`src/rtl/bit_plane_pkg.sv`:
```
// Shared constants and types for the bit-plane serializer and its storage banks.
package bit_plane_pkg;

    localparam int M          = 32;
    localparam int N          = 32;
    localparam int SLOT_W     = 5;
    localparam int WORD_IDX_W = $clog2(M);

    typedef enum logic [1:0] {
        BANK_EMPTY,
        BANK_FILLING,
        BANK_FULL,
        BANK_STREAMING
    } bank_state_e;

    typedef logic [M-1:0] plane_t;
    typedef logic [N-1:0] word_t;

endpackage

```
`src/rtl/bit_plane_bank.sv`:
```
// One frame of storage: written a word at a time, read a bit plane at a time.
module bit_plane_bank
    import bit_plane_pkg::*;
(
    input  logic                  clk,
    input  logic                  wr_en_i,
    input  logic [WORD_IDX_W-1:0] wr_idx_i,
    input  word_t                 wr_word_i,
    input  logic [SLOT_W-1:0]     rd_plane_i,
    output plane_t                rd_data_o
);

    word_t mem_q [M];

    always_ff @(posedge clk) begin
        if (wr_en_i) begin
            mem_q[wr_idx_i] <= wr_word_i;
        end
    end

    // Plane read is a transpose: column gi of the plane is bit rd_plane_i of word gi.
    generate
        for (genvar gi = 0; gi < M; gi++) begin : g_col
            assign rd_data_o[gi] = mem_q[gi][rd_plane_i];
        end
    endgenerate

endmodule

```
`src/rtl/bit_plane_serializer.sv`:
```
// Word-stream to bit-plane serializer locked to the adder's free-running 32-slot counter.
// Define BIT_PLANE_PINGPONG_EN for two banks (fill one while the other streams); default is one bank.
module bit_plane_serializer
    import bit_plane_pkg::*;
(
    input  logic              clk,
    input  logic              rst,
    input  logic [N-1:0]      s_word,
    input  logic              s_valid,
    output logic              s_ready,
    output logic [M-1:0]      data_bits,
    output logic [SLOT_W-1:0] plane_idx,
    output logic              frame_active,
    output logic              frame_start
);

`ifdef BIT_PLANE_PINGPONG_EN
    localparam int NUM_BANKS = 2;
`else
    localparam int NUM_BANKS = 1;
`endif
    localparam logic PINGPONG = (NUM_BANKS == 2);

    logic [SLOT_W-1:0]     slot_q, slot_d;
    logic [WORD_IDX_W-1:0] word_cnt_q, word_cnt_d;
    logic                  wr_sel_q, wr_sel_d;
    logic                  rd_sel_q, rd_sel_d;
    bank_state_e           state_q [NUM_BANKS];
    bank_state_e           state_d [NUM_BANKS];
    plane_t                bank_plane [NUM_BANKS];
    plane_t                data_bits_q, data_bits_d;
    logic                  active_q, active_d;
    logic                  start_q, start_d;

    logic        xfer, last_word, last_slot, free_bank, start_frame, cand_sel;
    bank_state_e wr_state, rd_state, cand_state;
    plane_t      cand_plane;

    generate
        for (genvar gi = 0; gi < NUM_BANKS; gi++) begin : g_bank
            bit_plane_bank u_bank (
                .clk        (clk),
                .wr_en_i    (xfer && (wr_sel_q == 1'(gi))),
                .wr_idx_i   (word_cnt_q),
                .wr_word_i  (s_word),
                .rd_plane_i (slot_d),
                .rd_data_o  (bank_plane[gi])
            );
        end
    endgenerate

    always_comb begin
        wr_state  = (PINGPONG && wr_sel_q) ? state_q[NUM_BANKS-1] : state_q[0];
        rd_state  = (PINGPONG && rd_sel_q) ? state_q[NUM_BANKS-1] : state_q[0];
        s_ready   = (wr_state == BANK_EMPTY || wr_state == BANK_FILLING) && !rst;
        xfer      = s_valid && s_ready;
        last_word = (word_cnt_q == WORD_IDX_W'(M-1));
        last_slot = (slot_q == SLOT_W'(N-1));

        // On the edge into slot 0 the streaming bank retires and the next bank in load order
        // gets its chance to start, so back-to-back frames need no idle slot.
        free_bank  = last_slot && (rd_state == BANK_STREAMING);
        cand_sel   = free_bank ? (rd_sel_q ^ PINGPONG) : rd_sel_q;
        cand_state = (PINGPONG && cand_sel) ? state_q[NUM_BANKS-1] : state_q[0];
        cand_plane = (PINGPONG && cand_sel) ? bank_plane[NUM_BANKS-1] : bank_plane[0];
        start_frame = last_slot && (cand_state == BANK_FULL);

        slot_d     = slot_q + 1'b1;
        word_cnt_d = word_cnt_q;
        if (xfer) begin
            word_cnt_d = last_word ? '0 : word_cnt_q + 1'b1;
        end
        wr_sel_d = wr_sel_q ^ (PINGPONG && xfer && last_word);
        rd_sel_d = cand_sel;

        for (int b = 0; b < NUM_BANKS; b++) begin
            state_d[b] = state_q[b];
            if (xfer && (wr_sel_q == 1'(b))) begin
                state_d[b] = last_word ? BANK_FULL : BANK_FILLING;
            end else if (start_frame && (cand_sel == 1'(b))) begin
                state_d[b] = BANK_STREAMING;
            end else if (free_bank && (rd_sel_q == 1'(b))) begin
                state_d[b] = BANK_EMPTY;
            end
        end

        // Banks are read one slot ahead so the registered plane lands in its own slot.
        active_d    = start_frame || (!last_slot && rd_state == BANK_STREAMING);
        data_bits_d = active_d ? cand_plane : '0;
        start_d     = start_frame;
    end

    always_ff @(posedge clk) begin
        if (rst) begin
            slot_q      <= '0;
            word_cnt_q  <= '0;
            wr_sel_q    <= 1'b0;
            rd_sel_q    <= 1'b0;
            data_bits_q <= '0;
            active_q    <= 1'b0;
            start_q     <= 1'b0;
            for (int b = 0; b < NUM_BANKS; b++) begin
                state_q[b] <= BANK_EMPTY;
            end
        end else begin
            slot_q      <= slot_d;
            word_cnt_q  <= word_cnt_d;
            wr_sel_q    <= wr_sel_d;
            rd_sel_q    <= rd_sel_d;
            data_bits_q <= data_bits_d;
            active_q    <= active_d;
            start_q     <= start_d;
            for (int b = 0; b < NUM_BANKS; b++) begin
                state_q[b] <= state_d[b];
            end
        end
    end

    assign data_bits    = data_bits_q;
    assign plane_idx    = slot_q;
    assign frame_active = active_q;
    assign frame_start  = start_q;

endmodule

```
`config.mk`:
```
export PLATFORM = ihp-sg13g2
export DESIGN_NAME = bit_plane_serializer
export DESIGN_NICKNAME = d
export VERILOG_FILES = /design/src/rtl/bit_plane_pkg.sv /design/src/rtl/bit_plane_bank.sv /design/src/rtl/bit_plane_serializer.sv
export SDC_FILE = /design/constraint.sdc
export NUM_CORES = 1
export LEC_CHECK = 0
export BUFFER_PORTS_ARGS = -buffer_cell sg13g2_buf_4
export CAP_MARGIN = 5
export CORE_ASPECT_RATIO = 0.75
export CORE_MARGIN = 22
export CORE_UTILIZATION = 30
export DETAILED_ROUTE_END_ITERATION = 7
export HOLD_SLACK_MARGIN = 0.15
export PLACE_DENSITY = 0.41
export SYNTH_ARGS = -nofsm -noshare
export SYNTH_HDL_FRONTEND = slang
export SYNTH_SLANG_ARGS = --single-unit
```
`constraint.sdc`:
```
create_clock -name clk -period 2.67 [get_ports clk]
set_clock_uncertainty 0.2 [all_clocks]
set_input_delay 0.267 -clock clk [delete_from_list [all_inputs] [get_ports clk]]
set_output_delay 0.267 -clock clk [all_outputs]
set_load 0.005 [all_outputs]
```
==> out/summary.md, run 1 <==
Horizontal extent of the die: 686 µm. The relative max-transition margin came out at 81.3%. Setup repair after global routing left no endpoint under its margin.

The total DRC errors in the routed layout came out at 0. The logs give 92800 µm² for the synthesized cell area and 41.4 mW for the total design power. The number of antenna repair diodes was 0. The library cell used most frequently in the layout, excluding fill and tap cells, is sg13g2_mux2_1. The tools report the last weighted congestion value of the routability-driven placer as 0.465. The max-fanout violation count was 1; the number of top-level design ports was 75.

The logs give 4 for the number of buffers on the longest clock path and 2.53 ns for the data arrival time of the critical path. The analysis attributes to cell leakage a power of 12300 nW. Detailed placement ended at an HPWL of 172000 µm. Number of CTS-inserted buffers: 183.

The detail-routed net length per standard cell was 39.4 µm; the clock sink total was 1070. Using the TritonRoute via totals, the vias-per-cell ratio works out to 5.64. Hold is met by 0.126 ns. The synthesized design contains 1070 register bits.

The run gives 2.79 ns as the worst path required time. The run gives 0 as the number of max-slew violations in the final report. After synthesis, the mean cell area works out to 25.5 µm². At the end of the flow the core is filled with cells to 40.8%. The first-pass detailed-route iteration total is 5. Cell type with the largest total area after synthesis: sg13g2_dfrbpq_1. The total number of tap cells was 0. TritonCTS built the clock tree. By area the synthesized netlist is led by sg13g2_dfrbpq_1 (56%), sg13g2_mux2_1 (25%), sg13g2_buf_8 (3.8%). The filler cell count in the final layout was 18400. Of all nets on the critical path, the largest fanout is 8. The root buffer cell was sg13g2_buf_16.

In this run the biggest area consumer among cell types represents 56.5% of the synthesized area. The largest single stage delay on the critical path is 0.39 ns. For the reported max-cap violation count, the log shows 0.

STA classifies the critical path startpoint as an input pin. For the number of setup violations in the final report, the log shows 0. In this run the worst hold path is classified as flip-flop to flip-flop. The number of design-rule violations left by the first detailed-router iteration was 1154. The run gives 0 as the number of nets with antenna violations after routing. The instance count of the mapped netlist is 3632, and the clock-pin transition on the worst setup and hold timing paths is 0.02 ns. The count of input and output buffers is 74. The run finished, with violations left.

The type of the setup path with the least slack was input pin to flip-flop. For this configuration, the core starts out at a cell density of 30.1%. The maximum number of pins on one net before global-route repair came out at 17. After clock tree synthesis, the repair step resized 0 gates. From synthesis to final layout, the design area changed by 35.3%.

The H-tree was split into 5 levels. After global routing the overflow that remains totals 0. The final reports fail on fanout limit.

The synthesized netlist contains 37 unique library cells. The sequential fraction of the synthesis area was 56.5%. Counting tap cells, the placed design contains a total of 4927 instances. After detailed routing, the total wire length is 243000 µm. The number of cells in the finished layout apart from fillers was 6178; the full die area was 361000 µm².

The number of global-route vias before repair was 39900. The most frequent cell on the critical path is sg13g2_dlygate4sd3_1. The maximum ir drop on the vdd rail is 13400 µV. The critical path goes through dlygate4sd3_1, buf_4, nand3b_1, nand2b_1, nor2_2, buf_1, mux2_1, dlygate4sd3_1.

The slowest stage of the critical path is the sg13g2_nand2b_1 cell. The first global-routing pass estimated 345000 µm of wire. For this block, the via count after detailed routing is 34800.

Timing would allow up to 414 MHz. At the later pin of the worst-skew pair, clock insertion delay measures 0.44 ns. The clock period could shrink to 2.42 ns. The run gives 127 as the total number of placement rows. The die span in y is 526 µm. The yosys synthesis warning count came out at 1. For the pin with the worst max-slew slack, the measured transition is 0.468 ns. The initial antenna violation count is 0.

The area inside the core boundary is 308000 µm², and the register-to-register path setup slack is 0.28 ns. At the end of the flow, the number of nets in the layout was 6208. The top cell types in the final layout, fill and taps aside, are sg13g2_mux2_1 (1254), sg13g2_dfrbpq_1 (1070), sg13g2_tiehi (1070), sg13g2_dlygate4sd3_1 (1061), sg13g2_buf_1 (444).

For the final routed database, the setup TNS stands at 0 ns. The total count of hold-check failures in the final report was 0. Dividing the final minimum period by the clock period gives 90.5%. The areal power density over the cells is 330 nW/µm², and the share of post-route cells with drive strength above 1 is 7.59%.

The tools report the aggregate global-route resource usage as 8.59%. The tools report the category of the worst setup path capture point as a flip-flop.
critical path: cells and delay by family:
kind | cells | cell delay [ns]
multiplexers | 1 | 0.22
AND/OR/NAND/NOR | 3 | 0.88
buffers and inverters | 4 | 1.16
layer usage:
metal	global-route usage, %	routed length (µm)
Metal2	17.5	112000
Metal5	0	0
Metal4	0.0847	1820
Metal3	16.7	129000
repair_timing:
item,in CTS,in global routing
setup buffers,0,0
hold buffers,1024,37
endpoints found under the hold margin,1039,37
stage by stage:
stage | cell area, µm² | setup WS (ns)
floorplan | 101000 | 1.24
CTS | 125000 | 0.258
global route | 126000 | 0.0927
finish | 126000 | 0.255
detailed placement | 99700 | 0.344
global placement | 99700 | 0.339
synthesized netlist by cell type:
cell and n:
sg13g2_a21o_1 4, sg13g2_a21oi_1 70, sg13g2_a21oi_2 1, sg13g2_a221oi_1 76
sg13g2_a22oi_1 228, sg13g2_and2_1 3, sg13g2_and3_1 2, sg13g2_and4_1 2
sg13g2_buf_1 144, sg13g2_buf_16 15, sg13g2_buf_2 49, sg13g2_buf_4 80
sg13g2_buf_8 148, sg13g2_dfrbpq_1 1070, sg13g2_inv_1 32, sg13g2_inv_2 3
sg13g2_mux2_1 1254, sg13g2_mux4_1 67, sg13g2_nand2_1 94, sg13g2_nand2_2 3
sg13g2_nand2b_1 13, sg13g2_nand2b_2 2, sg13g2_nand3_1 10, sg13g2_nand3b_1 3
sg13g2_nand4_1 1, sg13g2_nor2_1 68, sg13g2_nor2_2 18, sg13g2_nor2b_1 12
sg13g2_nor2b_2 3, sg13g2_nor3_1 1, sg13g2_nor3_2 4, sg13g2_nor4_2 27
sg13g2_o21ai_1 110, sg13g2_or2_1 4, sg13g2_or3_1 1, sg13g2_tiehi 1
sg13g2_xnor2_1 9
power by group:
group	switching, mW	internal, mW
registers	0.195	22.6
logic	1.32	1.64
clock network	5.33	10.3
cells by family (layout without fill, tap and decap cells):
group           count (synthesis)  count (layout)  share of synthesized area [%]
xor+xnor                        9               9                          0.141
mux                          1321            1321                           27.3
compound gates                489             489                           5.69
flops                        1070            1070                           56.5
buf+inv                       471            1948                           7.56
other cells                     1            1070                        0.00782
simple gates                  271             271                           2.84
final timing paths:
check,cells past startpoint,endpoint,start
worst max-delay path,8,g_bank[0].u_bank.mem_q[30][5],rst
worst min-delay path,1,g_bank[0].u_bank.mem_q[3][14],g_bank[0].u_bank.mem_q[3][14]
worst max register to register,5,g_bank[0].u_bank.mem_q[31][30],word_cnt_q[2]
worst min register to register,1,g_bank[0].u_bank.mem_q[3][14],g_bank[0].u_bank.mem_q[3][14]
state kept, by name (all words and copies together), names as in the netlist:
signal,count
data_bits,32
plane_idx,5
g_bank.u_bank.mem_q,1024
frame_active,1
frame_start,1
state_q,2
word_cnt_q,5
cell type report:
class,instances,area (µm²),share of cell area [%]
sequential,1070,52400,41.7
timing repair buffer,1723,23300,18.5
multi-input combinational,2090,33400,26.6
inverter,35,196,0.156
clock inverter,1,7.26,0.00578
clock buffer,189,8570,6.83
tie,1070,7770,6.18
No activity file was read; power rests on OpenSTA's default activity.
==> run 2, diff against run 1 <==
--- a/config.mk
+++ b/config.mk
@@ -5,7 +5,8 @@
 export SDC_FILE = /design/constraint.sdc
 export NUM_CORES = 1
 export LEC_CHECK = 0
-export BUFFER_PORTS_ARGS = -buffer_cell sg13g2_buf_4
+export ABC_AREA = 0
+export BUFFER_PORTS_ARGS = -buffer_cell sg13g2_buf_2
 export CAP_MARGIN = 5
 export CORE_ASPECT_RATIO = 0.75
 export CORE_MARGIN = 22
==> run 2 against run 1 <==
The flow still finishes with violations (fanout limit). Core utilization fell by 0.19 points. Combinational power fell by 1%. Register-to-register slack got worse by 0.16 ns. Wire length fell by 0.42%. Setup slack got worse by 0.23 ns. Total power barely moved. Clock power barely moved. Global-route usage barely moved. Final cell count barely moved. Sequential power barely moved. Critical path type unchanged. Highest routed layer is now Metal5.
==> out/summary.md, run 2 (synthesis gave the netlist of run 1 again) <==
The run finished, with violations left. The checks that failed: fanout limit. The final routed wirelength across all metal layers is 242000 µm (-0.42%), and the detail-routed net length per standard cell is 39.2 µm (-0.32%).

The largest stage delay on the critical path is 0.53 ns (+0.14 ns), and the count of input and output buffers is 74 (unchanged). The net switching share of the total power is 16.6% (+0.060 points). For the HPWL after detailed placement, the log shows 172000 µm (-0.17%). The number of top-level design ports is 75 (unchanged).

The clock sink total was 1070 (unchanged); the flip-flop count of the largest register, all copies and words added was 1024 (unchanged). The share of post-route cells with drive strength above 1 was 7.88% (+0.28 points). For the number of global-route vias before repair, the log shows 39800 (-0.41%). The run gives 5 (unchanged) as the maximum level of the CTS H-tree. The maximum fanout count along the critical path works out to 8 (unchanged). TritonCTS built the clock tree.

The first-pass detailed-route iteration total came out at 4 (-1). The worst setup path is captured at a flip-flop. The most critical setup path has its startpoint at rst. The library cells used most frequently in the layout, excluding fill and tap cells, are sg13g2_mux2_1 (1254), sg13g2_dfrbpq_1 (1070), sg13g2_tiehi (1070), sg13g2_dlygate4sd3_1 (1034), sg13g2_buf_1 (445). The run gives 0 (unchanged) as the number of max-slew violations in the final report. The clock-pin transition on the worst setup and hold timing paths came out at 0.02 ns (about the same). The horizontal extent of the die works out to 686 µm (unchanged). For the full die area, the log shows 361000 µm² (unchanged). Most common cell after layout, fill and taps aside: sg13g2_mux2_1. The relative max-transition margin came out at 70.4% (-11 points). Clock tree synthesis selected as its root buffer the cell sg13g2_buf_16. For the maximum number of pins on one net before global-route repair, the log shows 17 (unchanged). In this run the worst setup path terminates at g_bank[0].u_bank.mem_q[6][31]. The slew of the pin with the lowest slew margin is 0.743 ns (+0.274 ns), and the total number of placement rows is 127 (unchanged). The register ranked first by flip-flop count is g_bank.u_bank.mem_q.

Total count of hold-check failures in the final report: 0 (unchanged). The critical register-to-register path startpoint is state_q[0][1]. The signal on the critical path passes through dlygate4sd3_1, buf_2, nand3b_1, nand2b_1, nor2_2, buf_2, mux2_1, dlygate4sd3_1. For the count of buffers added by post-CTS timing repair for setup, the log shows 0 (unchanged).

The number of setup violations in the final report was 0 (unchanged). Last weighted congestion value of the routability-driven placer: 0.465 (-0.15%). The quantity of hold-fixing buffers added after cts was 1028 (+0.39%); the die span in y was 526 µm (unchanged). The run gives 2 (+2) as the initial antenna violation count. The maximum ir drop on the vdd rail was 8780 µV (-34%). The maximum clock frequency was 379 MHz (-8.5%). The growth of design area from synthesis to finish was 34.7%; the number of nets with antenna violations after routing was 0 (unchanged). The tools report the count of vias placed by the detailed router as 34900 (+0.16%).

Areal power density over the cells: 332 nW/µm² (+0.49%). The logs give 0 (unchanged) for the total DRC errors in the routed layout and 2 (+1) for the max-fanout violation count. The first-pass GRT wire length was 344000 µm (-0.28%); the worst path required time was 2.78 ns (about the same).

The part of the total power dissipated in combinational logic is 7.0% (about the same). The fraction of the cycle the final worst path needs works out to 98.9% (+8.4 points). The slowest stage cell on the critical path was sg13g2_nor2_2. The worst setup path is launched from an input pin. The type of the setup path with the least slack is input pin to flip-flop. The total negative slack for setup checks came out at 0 ns (unchanged). For the total number of tap cells, the log shows 0 (unchanged). Aggregate global-route resource usage: 8.55% (-0.040 points). The logic depth of the worst register-to-register path was 6 (+1). The relative contribution of the clock network to total power is 37.9% (about the same). Capturing point of the worst reg2reg path: g_bank[0].u_bank.mem_q[6][31]. The number of buffers on the longest clock path came out at 4 (unchanged). Total internal power: 34.6 mW (about the same).

The data arrival time of the critical path is 2.75 ns (+0.22 ns). For the number of CTS-inserted buffers, the log shows 183 (unchanged). The via density per instance came out at 5.65 (+0.26%). The final period demand of the worst path works out to 2.64 ns (+0.225 ns). Setup repair after global routing left no endpoint under its margin.

Final cell utilization of the core: 40.6% (-0.19 points). The number of instances resized during post-cts repair came out at 0 (unchanged). The final net count was 6200 (-0.13%).

The type of the tightest min-delay check was flip-flop to flip-flop. Worst hold path depth: 1 (unchanged). The number of design-rule violations left by the first detailed-router iteration is 1231 (+6.7%), and the sequential power share is 55.1% (about the same). The worst-skew pair later-pin latency came out at 0.43 ns (about the same).

The register-to-register path setup slack was 0.12 ns (-0.16 ns). The power dissipated by switching net loads is 6.87 mW (+0.37%). For the total global routing overflow, the log shows 0 (unchanged). For the initial standard-cell utilization of the core, the log shows 30.1% (unchanged). The tools report the static power due to leakage as 12400 nW (+0.29%). The tools report the reported max-cap violation count as 0 (unchanged). The tools report the area inside the core boundary as 308000 µm² (unchanged).
run 2: cell types whose count changed in the layout (fill, tap and decap cells not counted), sizes merged:
cell | previous run | this run
buf | 851 | 870
antennanp | 0 | 1
dlygate4sd3 | 1061 | 1034
inv | 36 | 37
run 2: how the worst min path moves through the flow:
stage / to / start
floorplan: g_bank[0].u_bank.mem_q[7][18] / g_bank[0].u_bank.mem_q[7][18]
CTS: g_bank[0].u_bank.mem_q[15][28] / g_bank[0].u_bank.mem_q[15][28]
detailed placement: g_bank[0].u_bank.mem_q[29][14] / g_bank[0].u_bank.mem_q[29][14]
global route: g_bank[0].u_bank.mem_q[15][5] / g_bank[0].u_bank.mem_q[15][5]
finish: g_bank[0].u_bank.mem_q[16][7] / g_bank[0].u_bank.mem_q[16][7]
global placement: g_bank[0].u_bank.mem_q[7][13] / g_bank[0].u_bank.mem_q[7][13]
run 2: worst max-delay path: cells and delay by family:
family / cells / cell delay (ns)
buffers and inverters: 4 / 1.18
and+or+nand+nor: 3 / 1.10
muxes: 1 / 0.18
run 2: power by group through the flow:
stage / Sequential (mW) / Combinational, mW / Clock, mW
6_report: 22.8 / 2.91 / 15.7
5_1_grt: 22.9 / 3.18 / 16.5
4_1_cts: 22.8 / 2.93 / 15.8
3_5_place_dp: 23.0 / 2.08 / 0
3_3_place_gp: 23.1 / 2.08 / 0
2_1_floorplan: 23.0 / 1.50 / 0
run 2: final cells by class:
cell class / count / area [µm²]
Fill cell: 18400 / 183000
Sequential cell: 1070 / 52400
Multi-Input combinational cell: 2090 / 33400
Timing Repair Buffer: 1715 / 22600
Clock buffer: 189 / 8570
Tie cell: 1070 / 7770
Inverter: 35 / 196
Clock inverter: 2 / 10.9
Antenna cell: 1 / 5.44
run 2: layer usage:
layer	routed length (µm)	part of all wire, %	track usage (%)	vias up
Metal2	112000	46	17.4	16400
Metal1	-	-	-	18200
Metal3	129000	53	16.7	218
Metal5	114	0.047	0	-
Metal4	1390	0.57	0	10
run 2: per-stage QoR:
stage / area (µm²) / hold WS (ns) / power, mW / worst slack (ns) / cells
6_report: 125000 / 0.131 / 41.4 / 0.0292 / 6172
3_5_place_dp: 99500 / 0.109 / 25.1 / 0.222 / 4946
4_1_cts: 125000 / 0.136 / 41.6 / 0.159 / 6165
5_1_grt: 125000 / 0.151 / 42.5 / 0.0613 / 6171
3_3_place_gp: 99500 / 0.108 / 25.1 / 0.229 / 4946
2_1_floorplan: 101000 / 0.0967 / 24.5 / 1.24 / 4701
==> run 3, diff against run 2 <==
--- a/config.mk
+++ b/config.mk
@@ -10,10 +10,10 @@
 export CAP_MARGIN = 5
 export CORE_ASPECT_RATIO = 0.75
 export CORE_MARGIN = 22
-export CORE_UTILIZATION = 30
+export CORE_UTILIZATION = 60
 export DETAILED_ROUTE_END_ITERATION = 7
 export HOLD_SLACK_MARGIN = 0.15
-export PLACE_DENSITY = 0.41
+export PLACE_DENSITY = 0.76
 export SYNTH_ARGS = -nofsm -noshare
 export SYNTH_HDL_FRONTEND = slang
 export SYNTH_SLANG_ARGS = --single-unit
==> constraint.sdc (replaced) <==
create_clock -name clk -period 2.67 [get_ports clk]
set_clock_uncertainty 0.2 [all_clocks]
set_input_delay 0.1335 -clock clk [delete_from_list [all_inputs] [get_ports clk]]
set_output_delay 0.1335 -clock clk [all_outputs]
set_load 0.005 [all_outputs]
==> run 3 against run 2 <==
Die area fell by 47%. Sequential power barely moved. Sequential share of layout area rose by 0.17 points. Core utilization rose by 41 points. The run still ends with fanout limit unresolved. Total power fell by 0.45%. Worst hold slack got worse by 0.0032 ns. First-iteration DRC count rose by 100%. Combinational power barely moved. Non-clock buffer count fell by 40. Wire length fell by 6.4%. Setup slack improved by 0.082 ns. Maximum frequency rose by 3.2%.
==> out/summary.md, run 3 (synthesis gave the netlist of run 1 again) <==
The final period demand of the worst path came out at 2.56 ns (-0.0819 ns). The count of input and output buffers works out to 74 (unchanged). In this run the worst hold path is classified as flip-flop to flip-flop. The quantity of hold-fixing buffers added after cts was 1018 (-0.97%); the slew of the pin with the lowest slew margin was 0.553 ns (-0.189 ns). The aggregate global-route resource usage was 14.9% (+6.3 points); the area of all placed cells without fillers was 124000 µm² (-0.41%). The share of post-route cells with drive strength above 1 was 6.92% (-0.96 points). The tools report the count of buffers added by post-CTS timing repair for setup as 0 (unchanged). The number of global-route vias before repair came out at 40000 (+0.55%). Leaving out fill and tap cells, the most frequent cells in the layout are sg13g2_mux2_1 (1254), sg13g2_dfrbpq_1 (1070), sg13g2_tiehi (1070), sg13g2_dlygate4sd3_1 (1045), sg13g2_buf_1 (457).

The detail-routed net length per standard cell is 37.0 µm (-5.8%), and the number of antenna repair diodes is 0 (-1). The via density per instance is 6.15 (+8.8%), and the horizontal extent of the die is 498 µm (-27%). The critical path starts at state_q[0][1]. g_bank.u_bank.mem_q holds more flip-flops than any other register. The tools report the final cell utilization of the core as 81.6% (+41 points). The tools report the category of the worst setup path capture point as a flip-flop. The initial standard-cell utilization of the core is 60.8% (+31 points), and the number of CTS-inserted buffers is 183 (unchanged).

The clock sink total was 1070 (unchanged). The initial antenna violation count was 1 (-1); the first-pass detailed-route iteration total was 5 (+1). The total global routing overflow was 0 (unchanged).

The largest stage delay on the critical path is 0.53 ns (about the same). The areal power density over the cells is 331 nW/µm² (about the same), and the maximum ir drop on the vdd rail is 7570 µV (-14%). The run gives 153000 µm² (-50%) as the area inside the core boundary. The run gives 37700 (+8.1%) as the count of vias placed by the detailed router. The tools report the max-fanout violation count as 1 (-1). The final reports fail on fanout limit. The logs give 77.9% (+7.5 points) for the relative max-transition margin and 0 (unchanged) for the total DRC errors in the routed layout. The HPWL after detailed placement is 143000 µm (-17%), and the number of top-level design ports is 75 (unchanged). The full die area was 192000 µm² (-47%); the maximum level of the CTS H-tree was 5 (unchanged). The tools report the root buffer cell as sg13g2_buf_16.

In this run the most critical hold path is launched from g_bank[0].u_bank.mem_q[1][2]. The run gives 0 (unchanged) as the number of setup violations in the final report. The type of the setup path with the least slack is flip-flop to flip-flop. The static power due to leakage was 2990 nW (-76%).

The worst-skew pair later-pin latency came out at 0.42 ns (about the same). The total design power was 41.2 mW (-0.45%); the final routed wirelength across all metal layers was 227000 µm (-6.4%). The maximum fanout count along the critical path was 8 (unchanged). The first-pass GRT wire length is 329000 µm (-4.3%). For the reported max-cap violation count, the log shows 0 (unchanged).

The number of instances resized during post-cts repair came out at 0 (unchanged). The run gives 391 MHz (+3.2%) as the maximum clock frequency. The tools report the number of design-rule violations left by the first detailed-router iteration as 2473 (+100%). The run gives 0 ns (unchanged) as the total negative slack for setup checks. STA classifies the critical path startpoint as a flip-flop.

The tools report the post-detailed-placement cell area as 98800 µm² (-0.68%). The tools report the critical register-to-register path startpoint as state_q[0][1]. Traced cell by cell, the critical path runs through nor2_1, nand2b_1, nor2_2, buf_4, mux2_1, dlygate4sd3_1.

The worst path required time came out at 2.76 ns (-0.02 ns). For the number of max-slew violations in the final report, the log shows 0 (unchanged). The clock-pin transition on the worst setup and hold timing paths is 0.02 ns (about the same).

Leaving out fill and tap cells, the most frequent cell in the layout is sg13g2_mux2_1. Total number of tap cells: 0 (unchanged). From synthesis to final layout, the design area changed by 34.1%. The total number of placement rows was 89 (-30%). The tools report the last weighted congestion value of the routability-driven placer as 0.482 (+3.9%). The slowest stage cell on the critical path was sg13g2_nor2_2. The run gives 6160 (-0.65%) as the final net count. The die span in y works out to 385 µm (-27%). The logs give 0.111 ns (+0.0819 ns) for the worst path setup slack after routing and 0 (unchanged) for the number of nets with antenna violations after routing. The fraction of the cycle the final worst path needs is 95.8% (-3.1 points), and the total count of hold-check failures in the final report is 0 (unchanged). Maximum number of pins on one net before global-route repair: 17 (unchanged). The number of buffers on the longest clock path came out at 4 (unchanged). TritonCTS built the clock tree. For the data arrival time of the critical path, the log shows 2.65 ns (-0.10 ns). The run finished, with violations left. The filler cell count in the final layout is 4782 (-74%), and the pre-CTS setup slack is 0.374 ns (+0.152 ns). The flip-flop count of the largest register, all copies and words added came out at 1024 (unchanged).

Setup repair after global routing left no endpoint under its margin.
==> run 3: cell types whose count changed in the layout (fill, tap and decap cells not counted) <==
cell | previous run | this run
sg13g2_inv_2 | 3 | 4
sg13g2_inv_1 | 34 | 32
sg13g2_buf_1 | 445 | 457
sg13g2_buf_4 | 27 | 13
sg13g2_buf_8 | 17 | 9
sg13g2_dlygate4sd3_1 | 1034 | 1045
sg13g2_buf_2 | 192 | 151
sg13g2_antennanp | 1 | 0
==> run 3: routing by layer <==
layer   vias up  wire (µm)  global-route usage (%)
Metal1    18100          -                       -
Metal5        -        528                  0.0245
Metal4       40       8340                   0.499
Metal3     1176     107000                    25.4
Metal2    18400     111000                    34.3
==> run 3: per-stage QoR <==
stage	std cells	hold WS (ns)
2_1_floorplan	4701	0.0513
3_3_place_gp	4895	0.106
3_5_place_dp	4895	0.109
4_1_cts	6103	0.133
5_1_grt	6130	0.150
6_report	6130	0.127
==> run 3: where the power goes <==
group          switching (mW)  internal (mW)
clock                    5.16           10.3
combinational            1.34           1.57
sequential              0.239           22.6
total                    6.74           34.5
==> run 3: final cells by class <==
cell class / count / area [µm²] / share of cell area, %
clock inverters: 1 / 7.26 / 0.00583
tie cells: 1070 / 7770 / 6.24
clock buffers: 189 / 8570 / 6.89
multi-input cells: 2090 / 33400 / 26.8
repair buffers: 1675 / 22200 / 17.8
inverters: 35 / 196 / 0.157
flip-flops and latches: 1070 / 52400 / 42.1
==> run 3: final timing paths <==
| kind | endpoint | slack (ns) | cells past startpoint |
|---|---|---|---|
| max | g_bank[0].u_bank.mem_q[22][18] | 0.11 | 6 |
| min reg2reg | g_bank[0].u_bank.mem_q[1][2] | 0.13 | 1 |
| max reg2reg | g_bank[0].u_bank.mem_q[22][18] | 0.11 | 6 |
| min | g_bank[0].u_bank.mem_q[1][2] | 0.13 | 1 |
==> run 3: critical path, delay by kind of cell, from the launching register on <==
family                 cells  cell delay, ns
AND/OR/NAND/NOR            3            1.14
buffers and inverters      2            0.66
flip-flops                 1            0.26
multiplexers               1            0.18
